**src/rtl/trig_emul_pkg.sv**
```systemverilog
`default_nettype none
// +----------------------------------------------------------------------+
// | Package     : trig_emul_pkg                                          |
// | Description : Shared frame-format constants for the S-bit trigger    |
// |               frame emulator and its receiver-side counterparts.     |
// |               One VFAT frame is MXSBITS bits spread over NLANES      |
// |               serial lanes, FRAME_BITS bits per lane per frame.      |
// | Contents    : MXSBITS, NLANES, FRAME_BITS, SLOT_W, counter widths,   |
// |               slot_t, slot_onehot()                                  |
// | Revision    : 1.0  initial release                                   |
// +----------------------------------------------------------------------+
package trig_emul_pkg;

   localparam int MXSBITS     = 64;
   localparam int NLANES      = 8;
   localparam int FRAME_BITS  = MXSBITS / NLANES;
   localparam int SLOT_W      = 3;
   localparam int FRAME_CNT_W = 12;
   localparam int UNDERRUN_W  = 16;

   typedef logic [SLOT_W-1:0] slot_t;

   // One-hot pattern with a single bit set in the requested slot. Used to
   // turn the SOF offset into an 8-bit "lane word" so the SOF output can
   // reuse the same serializer as the data lanes.
   function automatic logic [FRAME_BITS-1:0] slot_onehot(input slot_t slot);
      logic [FRAME_BITS-1:0] v;
      v       = '0;
      v[slot] = 1'b1;
      return v;
   endfunction

endpackage : trig_emul_pkg
`default_nettype wire

```
**src/rtl/trig_frame_emulator_serializer.sv**
```systemverilog
`default_nettype none
// +----------------------------------------------------------------------+
// | Module      : sbit_lane_serializer                                   |
// | Description : One serial lane of the trigger frame emulator. Holds   |
// |               an 8-bit lane word, emits it LSB-first one bit per     |
// |               clock, applies the data mask and output polarity and   |
// |               registers the result.                                  |
// | Ports       : clock, reset_i     clock / async active-high reset     |
// |               run                lane active; low forces logical 0   |
// |               load               frame boundary, take load_data      |
// |               load_data[7:0]     lane word for the next frame        |
// |               mask               force data bit to 0 (pre-invert)    |
// |               invert             output polarity                     |
// |               serial_bit         registered serial output            |
// | Revision    : 1.0  initial release                                   |
// +----------------------------------------------------------------------+
module sbit_lane_serializer
   import trig_emul_pkg::*;
(
   input  logic                  clock,
   input  logic                  reset_i,
   input  logic                  run,
   input  logic                  load,
   input  logic [FRAME_BITS-1:0] load_data,
   input  logic                  mask,
   input  logic                  invert,
   output logic                  serial_bit
);

   logic [FRAME_BITS-1:0] r_shift;
   logic                  r_bit;
   logic [FRAME_BITS-1:0] w_cur;
   logic                  w_data_bit;

   // On a load cycle the new word bypasses the shift register so that its
   // slot-0 bit reaches the output flop on the very next edge.
   always_comb begin
      w_cur      = load ? load_data : r_shift;
      w_data_bit = run & w_cur[0] & ~mask;
   end

   always_ff @(posedge clock or posedge reset_i) begin
      if (reset_i) begin
         r_shift <= '0;
         r_bit   <= 1'b0;
      end else begin
         r_shift <= {1'b0, w_cur[FRAME_BITS-1:1]};
         r_bit   <= w_data_bit ^ invert;
      end
   end

   assign serial_bit = r_bit;

endmodule : sbit_lane_serializer
`default_nettype wire

```
**src/rtl/trig_frame_emulator.sv**
```systemverilog
`default_nettype none
// +----------------------------------------------------------------------+
// | Module      : trig_frame_emulator                                    |
// | Description : Transmit-side S-bit frame source. Accepts 64-bit VFAT  |
// |               frames over valid/ready into a one-deep holding        |
// |               register and serializes them onto 8 trigger lanes      |
// |               plus a start-of-frame lane, one bit per lane per clock.|
// | Ports       : clock, reset_i      clock / async active-high reset    |
// |               enable              run frame sequencing               |
// |               sof_offset[2:0]     slot in which SOF asserts          |
// |               invert[8:0]         polarity: [7:0] lanes, [8] SOF     |
// |               mask                zero the transmitted data          |
// |               sbits_i[63:0]       frame payload, bit lane*8+slot     |
// |               valid_i / ready_o   input handshake                    |
// |               sbits_o[7:0]        serial lane outputs                |
// |               sof_o               serial start-of-frame              |
// |               frame_strobe        pulse with slot 0 of each frame    |
// |               frame_cnt[11:0]     frames transmitted, wrapping       |
// |               underrun_cnt[15:0]  empty frames while armed, saturates|
// | Revision    : 1.0  initial release                                   |
// +----------------------------------------------------------------------+
module trig_frame_emulator
   import trig_emul_pkg::*;
(
   input  logic                   clock,
   input  logic                   reset_i,
   input  logic                   enable,
   input  logic [SLOT_W-1:0]      sof_offset,
   input  logic [NLANES:0]        invert,
   input  logic                   mask,
   input  logic [MXSBITS-1:0]     sbits_i,
   input  logic                   valid_i,
   output logic                   ready_o,
   output logic [NLANES-1:0]      sbits_o,
   output logic                   sof_o,
   output logic                   frame_strobe,
   output logic [FRAME_CNT_W-1:0] frame_cnt,
   output logic [UNDERRUN_W-1:0]  underrun_cnt
);

   localparam slot_t c_LAST_SLOT = slot_t'(FRAME_BITS - 1);

   // r_slot is the slot currently visible on the outputs; r_active says
   // the outputs are carrying a frame (enable was high last cycle).
   logic                   r_active;
   slot_t                  r_slot;
   logic [MXSBITS-1:0]     r_hold;
   logic                   r_hold_valid;
   logic                   r_armed;
   logic                   r_mask_q;
   logic                   r_strobe;
   logic [FRAME_CNT_W-1:0] r_frame_cnt;
   logic [UNDERRUN_W-1:0]  r_underrun_cnt;

   logic                   w_load;
   logic                   w_ready;
   logic                   w_accept;
   logic                   w_mask_eff;
   logic [MXSBITS-1:0]     w_frame;
   logic [FRAME_BITS-1:0]  w_sof_pattern;

   // A frame boundary is either the last slot of a running frame or the
   // first enabled cycle after idle; either way the next output is slot 0.
   assign w_load   = enable & (~r_active | (r_slot == c_LAST_SLOT));
   // The holding register can take a new word in the same cycle it hands
   // its current contents to the serializers.
   assign w_ready  = ~r_hold_valid | w_load;
   assign w_accept = valid_i & w_ready;

   always_comb begin
      w_frame       = r_hold_valid ? r_hold : '0;
      // mask is frame-constant: sampled at the boundary, bypassed on the
      // load cycle itself so slot 0 already sees the new value.
      w_mask_eff    = w_load ? mask : r_mask_q;
      w_sof_pattern = slot_onehot(sof_offset);
   end

   // ---------------------------------------------------------------
   // Slot sequencing
   // ---------------------------------------------------------------
   always_ff @(posedge clock or posedge reset_i) begin
      if (reset_i) begin
         r_active <= 1'b0;
         r_slot   <= '0;
         r_strobe <= 1'b0;
         r_mask_q <= 1'b0;
      end else begin
         r_active <= enable;
         // The first enabled cycle loads but keeps slot 0 for the cycle
         // that actually shows slot 0; afterwards the counter wraps 7->0
         // on its own, which lines up with the slot-7 boundary.
         if (enable && r_active) begin
            r_slot <= r_slot + slot_t'(1);
         end else begin
            r_slot <= '0;
         end
         r_strobe <= w_load;
         if (w_load) begin
            r_mask_q <= mask;
         end
      end
   end

   // ---------------------------------------------------------------
   // Handshake / holding register
   // ---------------------------------------------------------------
   always_ff @(posedge clock or posedge reset_i) begin
      if (reset_i) begin
         r_hold       <= '0;
         r_hold_valid <= 1'b0;
      end else begin
         if (w_accept) begin
            r_hold       <= sbits_i;
            r_hold_valid <= 1'b1;
         end else if (w_load) begin
            r_hold_valid <= 1'b0;
         end
      end
   end

   // ---------------------------------------------------------------
   // Arming and statistics
   // ---------------------------------------------------------------
   always_ff @(posedge clock or posedge reset_i) begin
      if (reset_i) begin
         r_armed        <= 1'b0;
         r_frame_cnt    <= '0;
         r_underrun_cnt <= '0;
      end else begin
         // Underruns only count once a source has shown up in this
         // enable window; an idle emulator is not starving.
         r_armed <= enable & (r_armed | w_accept);
         if (w_load) begin
            r_frame_cnt <= r_frame_cnt + FRAME_CNT_W'(1);
            if (!r_hold_valid && r_armed && (r_underrun_cnt != '1)) begin
               r_underrun_cnt <= r_underrun_cnt + UNDERRUN_W'(1);
            end
         end
      end
   end

   // ---------------------------------------------------------------
   // Serializers: one per data lane, one for SOF
   // ---------------------------------------------------------------
   for (genvar i = 0; i < NLANES; i++) begin : g_lane
      sbit_lane_serializer u_lane (
         .clock      (clock),
         .reset_i    (reset_i),
         .run        (enable),
         .load       (w_load),
         .load_data  (w_frame[i*FRAME_BITS +: FRAME_BITS]),
         .mask       (w_mask_eff),
         .invert     (invert[i]),
         .serial_bit (sbits_o[i])
      );
   end : g_lane

   // SOF is a lane whose word is the one-hot of the frame's SOF offset;
   // it is never masked.
   sbit_lane_serializer u_sof (
      .clock      (clock),
      .reset_i    (reset_i),
      .run        (enable),
      .load       (w_load),
      .load_data  (w_sof_pattern),
      .mask       (1'b0),
      .invert     (invert[NLANES]),
      .serial_bit (sof_o)
   );

   assign ready_o      = w_ready;
   assign frame_strobe = r_strobe;
   assign frame_cnt    = r_frame_cnt;
   assign underrun_cnt = r_underrun_cnt;

endmodule : trig_frame_emulator
`default_nettype wire

```
**config.mk**
```make
export PLATFORM = ihp-sg13g2
export DESIGN_NAME = trig_frame_emulator
export DESIGN_NICKNAME = d
export VERILOG_FILES = /design/src/rtl/trig_emul_pkg.sv /design/src/rtl/trig_frame_emulator_serializer.sv /design/src/rtl/trig_frame_emulator.sv
export SDC_FILE = /design/constraint.sdc
export NUM_CORES = 1
export LEC_CHECK = 0
export BUFFER_PORTS_ARGS = -buffer_cell sg13g2_buf_2
export CAP_MARGIN = 10
export CORE_MARGIN = 30
export CORE_UTILIZATION = 50
export DETAILED_ROUTE_END_ITERATION = 8
export PLACE_DENSITY = 0.86
export SLEW_MARGIN = 10
export SYNTH_ARGS = -nofsm -noshare
export SYNTH_HDL_FRONTEND = slang
export SYNTH_SLANG_ARGS = --single-unit
```
**constraint.sdc**
```tcl
create_clock -name clock -period 3.7 [get_ports clock]
set_input_delay 0.37 -clock clock [delete_from_list [all_inputs] [get_ports clock]]
set_output_delay 0.37 -clock clock [all_outputs]
set_load 0.01 [all_outputs]
```
# --- After elaboration in Yosys (flattened, before gate mapping) ---
# Index checks and enable logic that the tools add are counted.
# W data, S select, Z words.
totals:
  ff_bits: 172
  inputBits: 81
op_classes:
  n_addsub: 3
  n_lt_le_gt_ge: 2
  eq_ne: 2
  muxes: 16
  bitwise_logic: 35
  reduce_logical: 7
ops:
  columns: ["operator", "count"]
  rows:
  - ["$mux W8", 9]
  - ["$mux W64", 1]
  - ["$and A1 B1 Y1", 20]
  - ["$add A16 B1 Y16 const B", 1]
  - ["$ne A16 B16 Y1 const B", 1]
  - ["$add A12 B1 Y12 const B", 1]
  - ["$xor A1 B1 Y1", 9]
  - ["$logic_and A1 B1 Y1", 4]
  - ["$lt A3 B4 Y1 const B", 1]
  - ["$mux W1", 4]
  - ["$add A3 B1 Y3 const B", 1]
  - ["$demux W1 S3", 1]
  - ["$eq A3 B3 Y1 const B", 1]
  - ["$ge A3 B1 Y1 const B", 1]
  - ["$mux W3", 1]
  - ["$not A1 Y1", 3]
  - ["$or A1 B1 Y1", 3]
  - ["$reduce_and A2 Y1", 1]
  - ["$reduce_bool A2 Y1", 1]
  - ["$logic_not A1 Y1", 1]

# --- Depth between registers and ports, before layout ---
# Gate-level depths: netlist (run 1).
logic_depth:
  depth_word: 7
  mapped_depth: 8
  depth_no_buf: 6

# --- Cells and area by module ---
# A second synthesis (run 1) with hierarchy kept.
unflattened:
  hier_cells: 533
  hier_area_um2: 13475.5
modules_own_cells:
  columns: ["module", "instances", "cells_each", "area_per_inst_um2"]
  rows:
  - ["trig_frame_emulator", 1, 353, 7923.5]
  - ["sbit_lane_serializer", 9, 20, 616.9]

# --- Worst setup path after synthesis (run 1) ---
# OpenSTA, ideal clock, no wires.
synth_path:
  path_kind: "in2reg"
  start: "input port enable"
  end: "register r_underrun_cnt[9] (netlist: underrun_cnt[9])"
  setup_ps: 124
  arrival_time_ps: 1227
  setup_slack_ps: 2349
  cell_stages: 7
  n_path_buf: 2
  path_cell_list: "buf_8 and4_1 o21ai_1 or4_1 buf_2 nor3_1 xor2_1"
synth_via:
  elab_chain_len: 2
synth_rtl:
  columns: ["element", "line_no", "source"]
  rows:
  - ["start, declared", "trig_frame_emulator.sv:27", "input logic enable,"]
  - ["$and A1 B1 Y1", "trig_frame_emulator.sv:64", "assign w_load = enable & (~r_active | (r_slot == c_LAST_SLOT));"]
  - ["$reduce_and A2 Y1 (no source line)", null, null]
  - ["end signal, assigned", "trig_frame_emulator.sv:136", "r_underrun_cnt <= r_underrun_cnt + UNDERRUN_W'(1);"]
  - ["end, declared", "trig_frame_emulator.sv:53", "logic [UNDERRUN_W-1:0] r_underrun_cnt;"]
# Every way passes these cells.
# A chain may end at the register's enable or synchronous reset.

# --- Worst setup path in the final report (run 1) ---
layout_path:
  start: "register r_slot[0]"
  end: "register r_hold[17]"
layout_via:
  elab_chain_len: 5
layout_rtl:
  columns: ["element", "line_no", "source"]
  rows:
  - ["start, declared", "trig_frame_emulator.sv:46", "slot_t r_slot;"]
  - ["start signal, assigned", "trig_frame_emulator.sv:93", "r_slot <= r_slot + slot_t'(1);"]
  - ["$eq A3 B3 Y1", "trig_frame_emulator.sv:64", null]
  - ["$or A1 B1 Y1", "trig_frame_emulator.sv:64", null]
  - ["$and A1 B1 Y1", "trig_frame_emulator.sv:64", null]
  - ["$or A1 B1 Y1", "trig_frame_emulator.sv:67", "assign w_ready = ~r_hold_valid | w_load;"]
  - ["$and A1 B1 Y1", "trig_frame_emulator.sv:68", "assign w_accept = valid_i & w_ready;"]
  - ["end signal, assigned", "trig_frame_emulator.sv:113", "r_hold <= sbits_i;"]
  - ["end, declared", "trig_frame_emulator.sv:47", "logic [MXSBITS-1:0] r_hold;"]
# Every way passes these cells.

==> run summary, run 1 <==
Status = finished, violations left
Failing checks = max-fanout violations
Clk_skew = 0.006164 ns
Fillcell total = 1208
Crit path to = r_hold[17]
Cell row count = 42
Tapcells = 0
CP endpoint kind = flop
First-pass GRT wire length = 34.43 mm
Via-to-Cell Ratio = 5.751
Synth Instances = 585
Worst-path clk slew = 0.03 ns
Nets = 862
First-pass iteration count of the detailed router = 4
TritonCTS clock tree = done
Min Tclk post-route = 1.757 ns
DIE HEIGHT = 220.8 um
CTS root buffer = buf_8
Seq/Total Area, Yosys = 65.14%
CTS resizes = 0
Placeable Area = 25450 um2
Vias in the first global route = 4880
Drt wl/cell = 28.85 um
Max FO, Critical Path = 8
Register-to-Register Path Depth = 7
Synth warn = 1
Post CTS Setup Buffer Count = 0
Seq cells post-synth = 172
Gpl congestion = 0.5546
Worst path arrival time = 2.01 ns
DR iter-0 viols = 196
Most frequent cells in the layout = dfrbpq_1 (172), buf_2 (119), inv_1 (74), mux2_1 (66), buf_1 (66)
CTS sink count = 172
Most common cell after layout, fill and taps aside = dfrbpq_1
Crit share post-route = 47.49%
Syn nets = 666
Antenna Cells = 0
Design Area, Final = 15620 um2
Cell Area, Placed = 14050 um2
CP Data Required Time = 3.95 ns
Distinct cell type count after synthesis = 29
Synth Cell Area = 12930 um2
Cell Pwr Density = 332.5 nW/um2
Share of cells above drive strength 1 = 22.00%
Reg-to-Reg Start = r_slot[0]
Final Util = 61.38%
Max-slew headroom = 86.37%
RSZ-0062 raised after global routing = false
Setup CP Type = reg2reg
Full die area = 48770 um2
Total of max-cap violations = 0
Area grow syn2layout = 20.77%
Avg Cell Area, Syn = 22.11 um2
R2R Setup Slk = 1.94 ns
Post-route ant nets = 0
H-tree depth = 5
Post-DP HPWL = 17.42 mm
Lkg Pwr = 735.2 nW
Initial antenna violation count = 0
Critical Path Start = r_slot[0]
Primary FF master, synth = dfrbpq_1
Critical path startpoint category = flop
Drt drc = 0
Insertion delay to the later sink of the worst-skew pair = 0.37 ns
Worst-case clock buffer depth = 3
Die width = 220.8 um
Max-fanout violation count = 1
Initial Utilization = 50.82%
Fmax = 569.1 MHz
Tightest Pin Transition = 0.3418 ns
PnR worst setup slack = 1.943 ns
Setup tns final = 0 ns
Largest net degree at the start of global routing = 17
Final hold vios = 0
GRT Overall Usage = 6.322%
Slew Limit Fails = 0
Worst vdd ir = 3.067 mV
Hold WC Path Type = in2reg
I/O pin cnt = 120
Final WL = 22.82 mm
Capturing point of the worst reg2reg path = r_hold[17]
Overflow after GRT = 0
Num CTS Buffers = 49
# hold bufs at CTS = 0
Pre-CTS WS = 1.670 ns
IO buf count = 119
Via count = 4549
Final setup fails = 0
[routing by layer]
layer   vias up  GRT usage [%]  wire length, um
Metal4        0              0              211
Metal1     2496              -                -
Metal5        -              0                0
Metal3       48          10.46            10490
Metal2     2005          15.32            12130
[worst min path at each step]
stage	start	end	slack (ns)	cells after the start
finish	enable	r_active	0.14	1
global route	enable	r_active	0.11	1
global placement	r_hold[63]	g_lane[7].u_lane.r_shift[6]	0.26	1
CTS	enable	r_active	0.11	1
detailed placement	r_hold[55]	g_lane[6].u_lane.r_shift[6]	0.26	1
floorplan	r_hold[7]	g_lane[0].u_lane.r_shift[6]	0.25	1
[flip-flops by register name, indices dropped and copies added, names as in the netlist]
register,count
r_active,1
u_sof.r_shift,7
r_mask_q,1
u_sof.serial_bit,1
r_armed,1
frame_strobe,1
g_lane.u_lane.serial_bit,8
underrun_cnt,16
r_slot,3
g_lane.u_lane.r_shift,56
r_hold,64
r_hold_valid,1
frame_cnt,12
[synthesized netlist by cell type (2+ instances only)]
cell	count	area, um2
dfrbpq_1	172	8426
mux2_1	66	1198
nand3_1	64	580.6
inv_1	62	337.5
o21ai_1	52	471.7
xnor2_1	26	377.4
buf_1	21	152.4
and2_1	13	117.9
nand2_1	13	94.35
a21o_1	12	152.4
buf_2	11	99.79
nor2_1	10	72.58
nand4_1	9	97.98
xor2_1	9	130.6
buf_8	8	188.7
nand3b_1	8	101.6
nor4_1	6	65.32
and4_1	4	58.06
nor2b_1	4	36.29
nand2b_1	3	27.22
a21oi_1	2	18.14
a21oi_2	2	29.03
nor3_1	2	18.14
[power breakdown]
group | switching (mW) | internal, mW | total (mW)
Clock | 0.596 | 1.29 | 1.89
Sequential | 0.0943 | 2.86 | 2.96
Combinational | 0.157 | 0.192 | 0.350
Total | 0.848 | 4.35 | 5.19
[final cells by class]
type | instances | area, um2 | share of cell area (%)
flip-flops and latches | 172 | 8426 | 53.94
clock buffers | 49 | 1504 | 9.628
inverters | 62 | 337.5 | 2.160
repair buffers | 185 | 1559 | 9.977
multi-input cells | 311 | 3730 | 23.88
clock inverters | 12 | 65.32 | 0.4181
[worst max-delay path, stage by stage, from the launching register on]
cell,delay (ns)
dfrbpq_1,0.21
and4_1,0.11
nor2_1,0.23
nand2_1,0.15
nand2_1,0.21
buf_1,0.25
buf_1,0.26
mux2_1,0.21
[metrics by stage]
step                hold WS (ns)  total power [mW]  std cells
finish                    0.1425             5.195        791
global route              0.1133             5.352        791
CTS                       0.1133             5.223        791
detailed placement        0.2610             3.333        730
global placement          0.2646             3.316        730
floorplan                 0.2545             3.224        585
[cells by family (layout without fill, tap and decap cells)]
family / after synthesis / count (layout) / share of synthesized area [%]
AO/OA/AOI/OAI: 68 / 68 / 5.190
XOR/XNOR: 35 / 35 / 3.928
buffers and inverters: 102 / 308 / 6.018
flip-flops: 172 / 172 / 65.14
multiplexers: 66 / 66 / 9.258
AND/OR/NAND/NOR: 142 / 142 / 10.46
Note: power is estimated with default switching activity, not from simulation.
==> inputs of run 2 (changes only) <==
- PLACE_DENSITY: 0.86 -> 0.83
- clock period: 3.7 -> 1.7 ns (I/O delays scaled with it)
==> run summary, run 2 (synthesis gave the netlist of run 1 again) <==
Status = finished, violations left
Failing checks = max-fanout violations
Placeable Area = 25450 um2
Setup tns final = 0 ns
Crit path to = u_sof.r_shift[5]
Initial Utilization = 50.82%
Crit share post-route = 92.68%
CTS root buffer = buf_8
Max FFs per register = 64
Via-to-Cell Ratio = 5.782
Post-DP HPWL = 18.21 mm
Capturing point of the worst reg2reg path = u_sof.r_shift[5]
Max FO, Critical Path = 8
DR iter-0 viols = 250
CP endpoint kind = flop
WP depth = 9
Full die area = 48770 um2
Insertion delay to the later sink of the worst-skew pair = 0.37 ns
Worst-case clock buffer depth = 3
GRT Overall Usage = 6.883%
Critical path startpoint category = primary input
Register-to-Register Path Depth = 7
Post-route ant nets = 0
Setup CP Type = in2reg
Hold WC Path Type = in2reg
Share of cells above drive strength 1 = 21.54%
Max-fanout violation count = 1
DIE HEIGHT = 220.8 um
Area grow syn2layout = 32.12%
Antenna Cells = 0
Die width = 220.8 um
Tightest Pin Transition = 0.3605 ns
Final WL = 25.26 mm
R2R Setup Slk = 0.15 ns
First-pass GRT wire length = 38.15 mm
Worst-path clk slew = 0.03 ns
Initial antenna violation count = 0
Most frequent cells in the layout = dfrbpq_1 (172), buf_2 (130), dlygate4sd3_1 (79), inv_1 (73), mux2_1 (66)
CP bufs+invs = 5
Min Tclk post-route = 1.576 ns
Slew Limit Fails = 0
Vias in the first global route = 5343
Final setup fails = 0
Drt drc = 0
RSZ-0062 raised after global routing = false
Critical Path Start = enable
CTS sink count = 172
CP Data Required Time = 1.94 ns
Cell Pwr Density = 671.7 nW/um2
Fmax = 634.7 MHz
Nets = 953
Worst vdd ir = 28.12 mV
Clk_skew = 0.005003 ns
Biggest register = r_hold
Total design power = 11.48 mW
Cell row count = 42
H-tree depth = 5
CP cell instances = dlygate4sd3_1 > buf_2 > and4_1 > nor2_1 > inv_1 > buf_2 > nand4_1 > dlygate4sd3_1 > o21ai_1
Tapcells = 0
Final Util = 67.14%
Worst path arrival time = 1.82 ns
Top delay family on crit path = buffers and inverters
Largest net degree at the start of global routing = 17
Gpl congestion = 0.5520
CP max stage cell = dlygate4sd3_1
Most common cell after layout, fill and taps aside = dfrbpq_1
I/O pin cnt = 120
Num CTS Buffers = 49
Via count = 5100
CP peak stage delay = 0.42 ns
Max-slew headroom = 85.62%
Final hold slack = 0.03043 ns
Overflow after GRT = 0
Total of max-cap violations = 0
IO buf count = 119
First-pass iteration count of the detailed router = 4
Reg-to-Reg Start = r_slot[0]
Lkg Pwr = 687.4 nW
Final hold vios = 0
TritonCTS clock tree = done
Drt wl/cell = 28.64 um
-- run 2: changes by cell type in the layout (fill, tap and decap cells not counted) --
cell           delta
inv_1             -1
buf_2            +11
dlygate4sd3_1    +79
buf_1             -3
buf_8             +4
inv_4             +1
-- run 2: power breakdown --
part           switching, mW  internal, mW
clock                   1.30          2.81
combinational          0.381         0.530
sequential             0.222          6.23
-- run 2: timing repair --
| action | CTS | global route |
|---|---|---|
| hold buffers | 77 | 2 |
| setup buffers | 0 | 0 |
| setup endpoints to repair | 0 | 1 |
| gates resized for setup | 0 | 1 |
| endpoints found under the hold margin | 77 | 2 |
-- run 2: how the worst min path moves through the flow --
stage / cells after the start / startpoint / slack, ns / end
final: 3 / sof_offset[0] / 0.03 / u_sof.r_shift[4]
after floorplan: 0 / enable / 0.20 / r_active
after global placement: 1 / r_hold[31] / 0.26 / g_lane[3].u_lane.r_shift[6]
after global routing: 3 / sof_offset[0] / 0.02 / u_sof.r_shift[4]
after detailed placement: 1 / r_hold[7] / 0.27 / g_lane[0].u_lane.r_shift[6]
after CTS: 2 / sbits_i[32] / 0.002 / r_hold[32]
-- run 2: worst register-to-register path, stage delays in order (launching register included) --
cell and delay, ns:
dfrbpq_1 0.23, and4_1 0.20, nor2_1 0.10, inv_1 0.14, buf_2 0.17, nand4_1 0.13
dlygate4sd3_1 0.42, o21ai_1 0.04
-- run 2: through the flow --
| stage | std cells | instance area, um2 | worst slack [ns] |
|---|---|---|---|
| 4_1_cts | 880 | 17060 | 0.1284 |
| 6_report | 882 | 17090 | 0.1245 |
| 3_5_place_dp | 742 | 14230 | 0.2445 |
| 3_3_place_gp | 742 | 14230 | 0.2973 |
| 2_1_floorplan | 585 | 12940 | 0.4423 |
| 5_1_grt | 882 | 17090 | 0.04742 |
-- run 2: per-layer routing --
metal	GRT usage [%]	routed length [um]	vias to the layer above	part of all wire [%]
Metal5	0	0	-	0
Metal3	10.35	10520	80	42
Metal4	0.1705	482	0	1.9
Metal2	17.82	14250	2343	56
Metal1	-	-	2677	-
-- run 2: final cells by class --
| type | count | area, um2 |
|---|---|---|
| flip-flops and latches | 172 | 8426 |
| fillers | 1056 | 8363 |
| multi-input cells | 311 | 3730 |
| repair buffers | 276 | 3021 |
| clock buffers | 49 | 1504 |
| inverters | 62 | 342.9 |
| clock inverters | 12 | 65.32 |
==> inputs of run 3 (changes only) <==
- PLACE_DENSITY: 0.83 -> 0.85
==> run summary, run 3 (synthesis gave the netlist of run 1 again) <==
Area grow syn2layout = 32.14%
Lkg Pwr = 688.6 nW
Worst path arrival time = 1.75 ns
Hold EP = r_hold[48]
Max-fanout violation count = 1
Initial antenna violation count = 0
Via-to-Cell Ratio = 5.742
Status = finished, violations left
Clk_skew = 0.009268 ns
Drt wl/cell = 28.81 um
CTS resizes = 0
Total design power = 11.48 mW
Post-route ant nets = 0
Nets = 952
GRT Overall Usage = 6.948%
Failing checks = max-fanout violations
Most frequent cells in the layout = dfrbpq_1 (172), buf_2 (125), dlygate4sd3_1 (76), inv_1 (73), mux2_1 (66)
Reg-to-Reg Start = r_slot[0]
CP peak stage delay = 0.34 ns
Cell row count = 42
CP cell instances = dlygate4sd3_1 > buf_2 > and4_1 > nor2_1 > nand2_1 > nand2_1 > buf_8 > buf_4 > mux2_1
CTS sink count = 172
Max FFs per register = 64
Initial Utilization = 50.82%
Setup tns final = 0 ns
Tapcells = 0
Capturing point of the worst reg2reg path = r_hold[30]
Beginning of the worst hold path = sbits_i[48]
Post-Layout Cell Count = 881
Cell Pwr Density = 671.9 nW/um2
CP Data Required Time = 1.94 ns
CP endpoint kind = flop
Full die area = 48770 um2
Gpl congestion = 0.5452
Insertion delay to the later sink of the worst-skew pair = 0.37 ns
RSZ-0062 raised after global routing = false
Register-to-Register Path Depth = 7
Fmax = 663.2 MHz
Placed cells = 744
Num CTS Buffers = 49
# hold bufs at CTS = 75
Total of max-cap violations = 0
Tightest Pin Transition = 0.3885 ns
IO buf count = 119
I/O pin cnt = 120
TritonCTS clock tree = done
Final WL = 25.38 mm
Worst vdd ir = 8.232 mV
Setup CP Type = in2reg
DIE HEIGHT = 220.8 um
CP max stage cell = dlygate4sd3_1
Die width = 220.8 um
Critical path startpoint category = primary input
First-pass GRT wire length = 38.45 mm
Cell mode on critical path = nand2_1
Pre-CTS WS = 0.1999 ns
Min Tclk post-route = 1.508 ns
Most common cell after layout, fill and taps aside = dfrbpq_1
Overflow after GRT = 0
Via count = 5059
Largest net degree at the start of global routing = 17
Max-slew headroom = 84.51%
R2R Setup Slk = 0.21 ns
Vias in the first global route = 5334
PnR worst setup slack = 0.1921 ns
Post-DP HPWL = 18.14 mm
Antenna Cells = 0
Placeable Area = 25450 um2
H-tree depth = 5
Slew Limit Fails = 0
Drt drc = 0
CTS root buffer = buf_8
Final Util = 67.15%
Post CTS Setup Buffer Count = 0
Hold WC Path Type = in2reg
Worst-path clk slew = 0.02 ns
Share of cells above drive strength 1 = 21.57%
Final hold vios = 0
First-pass iteration count of the detailed router = 4
DR iter-0 viols = 189
Biggest register = r_hold
Fillcell total = 1053
Hold path depth = 2
Max FO, Critical Path = 8
Crit share post-route = 88.70%
Worst-case clock buffer depth = 3
Final setup fails = 0
[run 3: per-stage QoR]
| stage | instance area (um2) | hold WS (ns) |
|---|---|---|
| global placement | 14280 | 0.2642 |
| global route | 17090 | 0.004577 |
| finish | 17090 | 0.01187 |
| floorplan | 12940 | 0.2022 |
| detailed placement | 14280 | 0.2599 |
| CTS | 17080 | 0.0002839 |
[run 3: critical path: cells and delay by family]
kind                   cells  cell delay [ns]
buffers and inverters      4             0.74
multiplexers               1             0.15
AND/OR/NAND/NOR            4             0.68
[run 3: cell type report]
type	count	area (um2)	share of cell area, %
clock buffers	49	1504	8.800
clock inverters	12	65.32	0.3822
inverters	62	342.9	2.006
multi-input cells	311	3730	21.83
flip-flops and latches	172	8426	49.30
repair buffers	275	3023	17.69
[run 3: worst max path at each step]
stage,start,endpoint,slack (ns),cells after the start
2_1_floorplan,underrun_cnt[0],underrun_cnt[14],0.44,6
3_3_place_gp,enable,r_hold[21],0.28,8
3_5_place_dp,enable,r_hold[4],0.20,8
4_1_cts,enable,r_hold[46],0.23,9
5_1_grt,r_slot[0],r_hold[30],0.09,7
6_report,enable,r_hold[30],0.19,9
[run 3: power breakdown]
group	internal [mW]	total [mW]	switching, mW
sequential	6.23	6.46	0.223
clock	2.81	4.10	1.29
combinational	0.534	0.927	0.393
total	9.58	11.5	1.91
[run 3: routing by layer]
metal	share of wire [%]	wire length, um	track usage, %	vias to the layer above
Metal1	-	-	-	2691
Metal2	56	14260	17.89	2295
Metal3	42	10600	10.54	73
Metal4	2.0	517	0.1615	0
Metal5	0	0	0	-
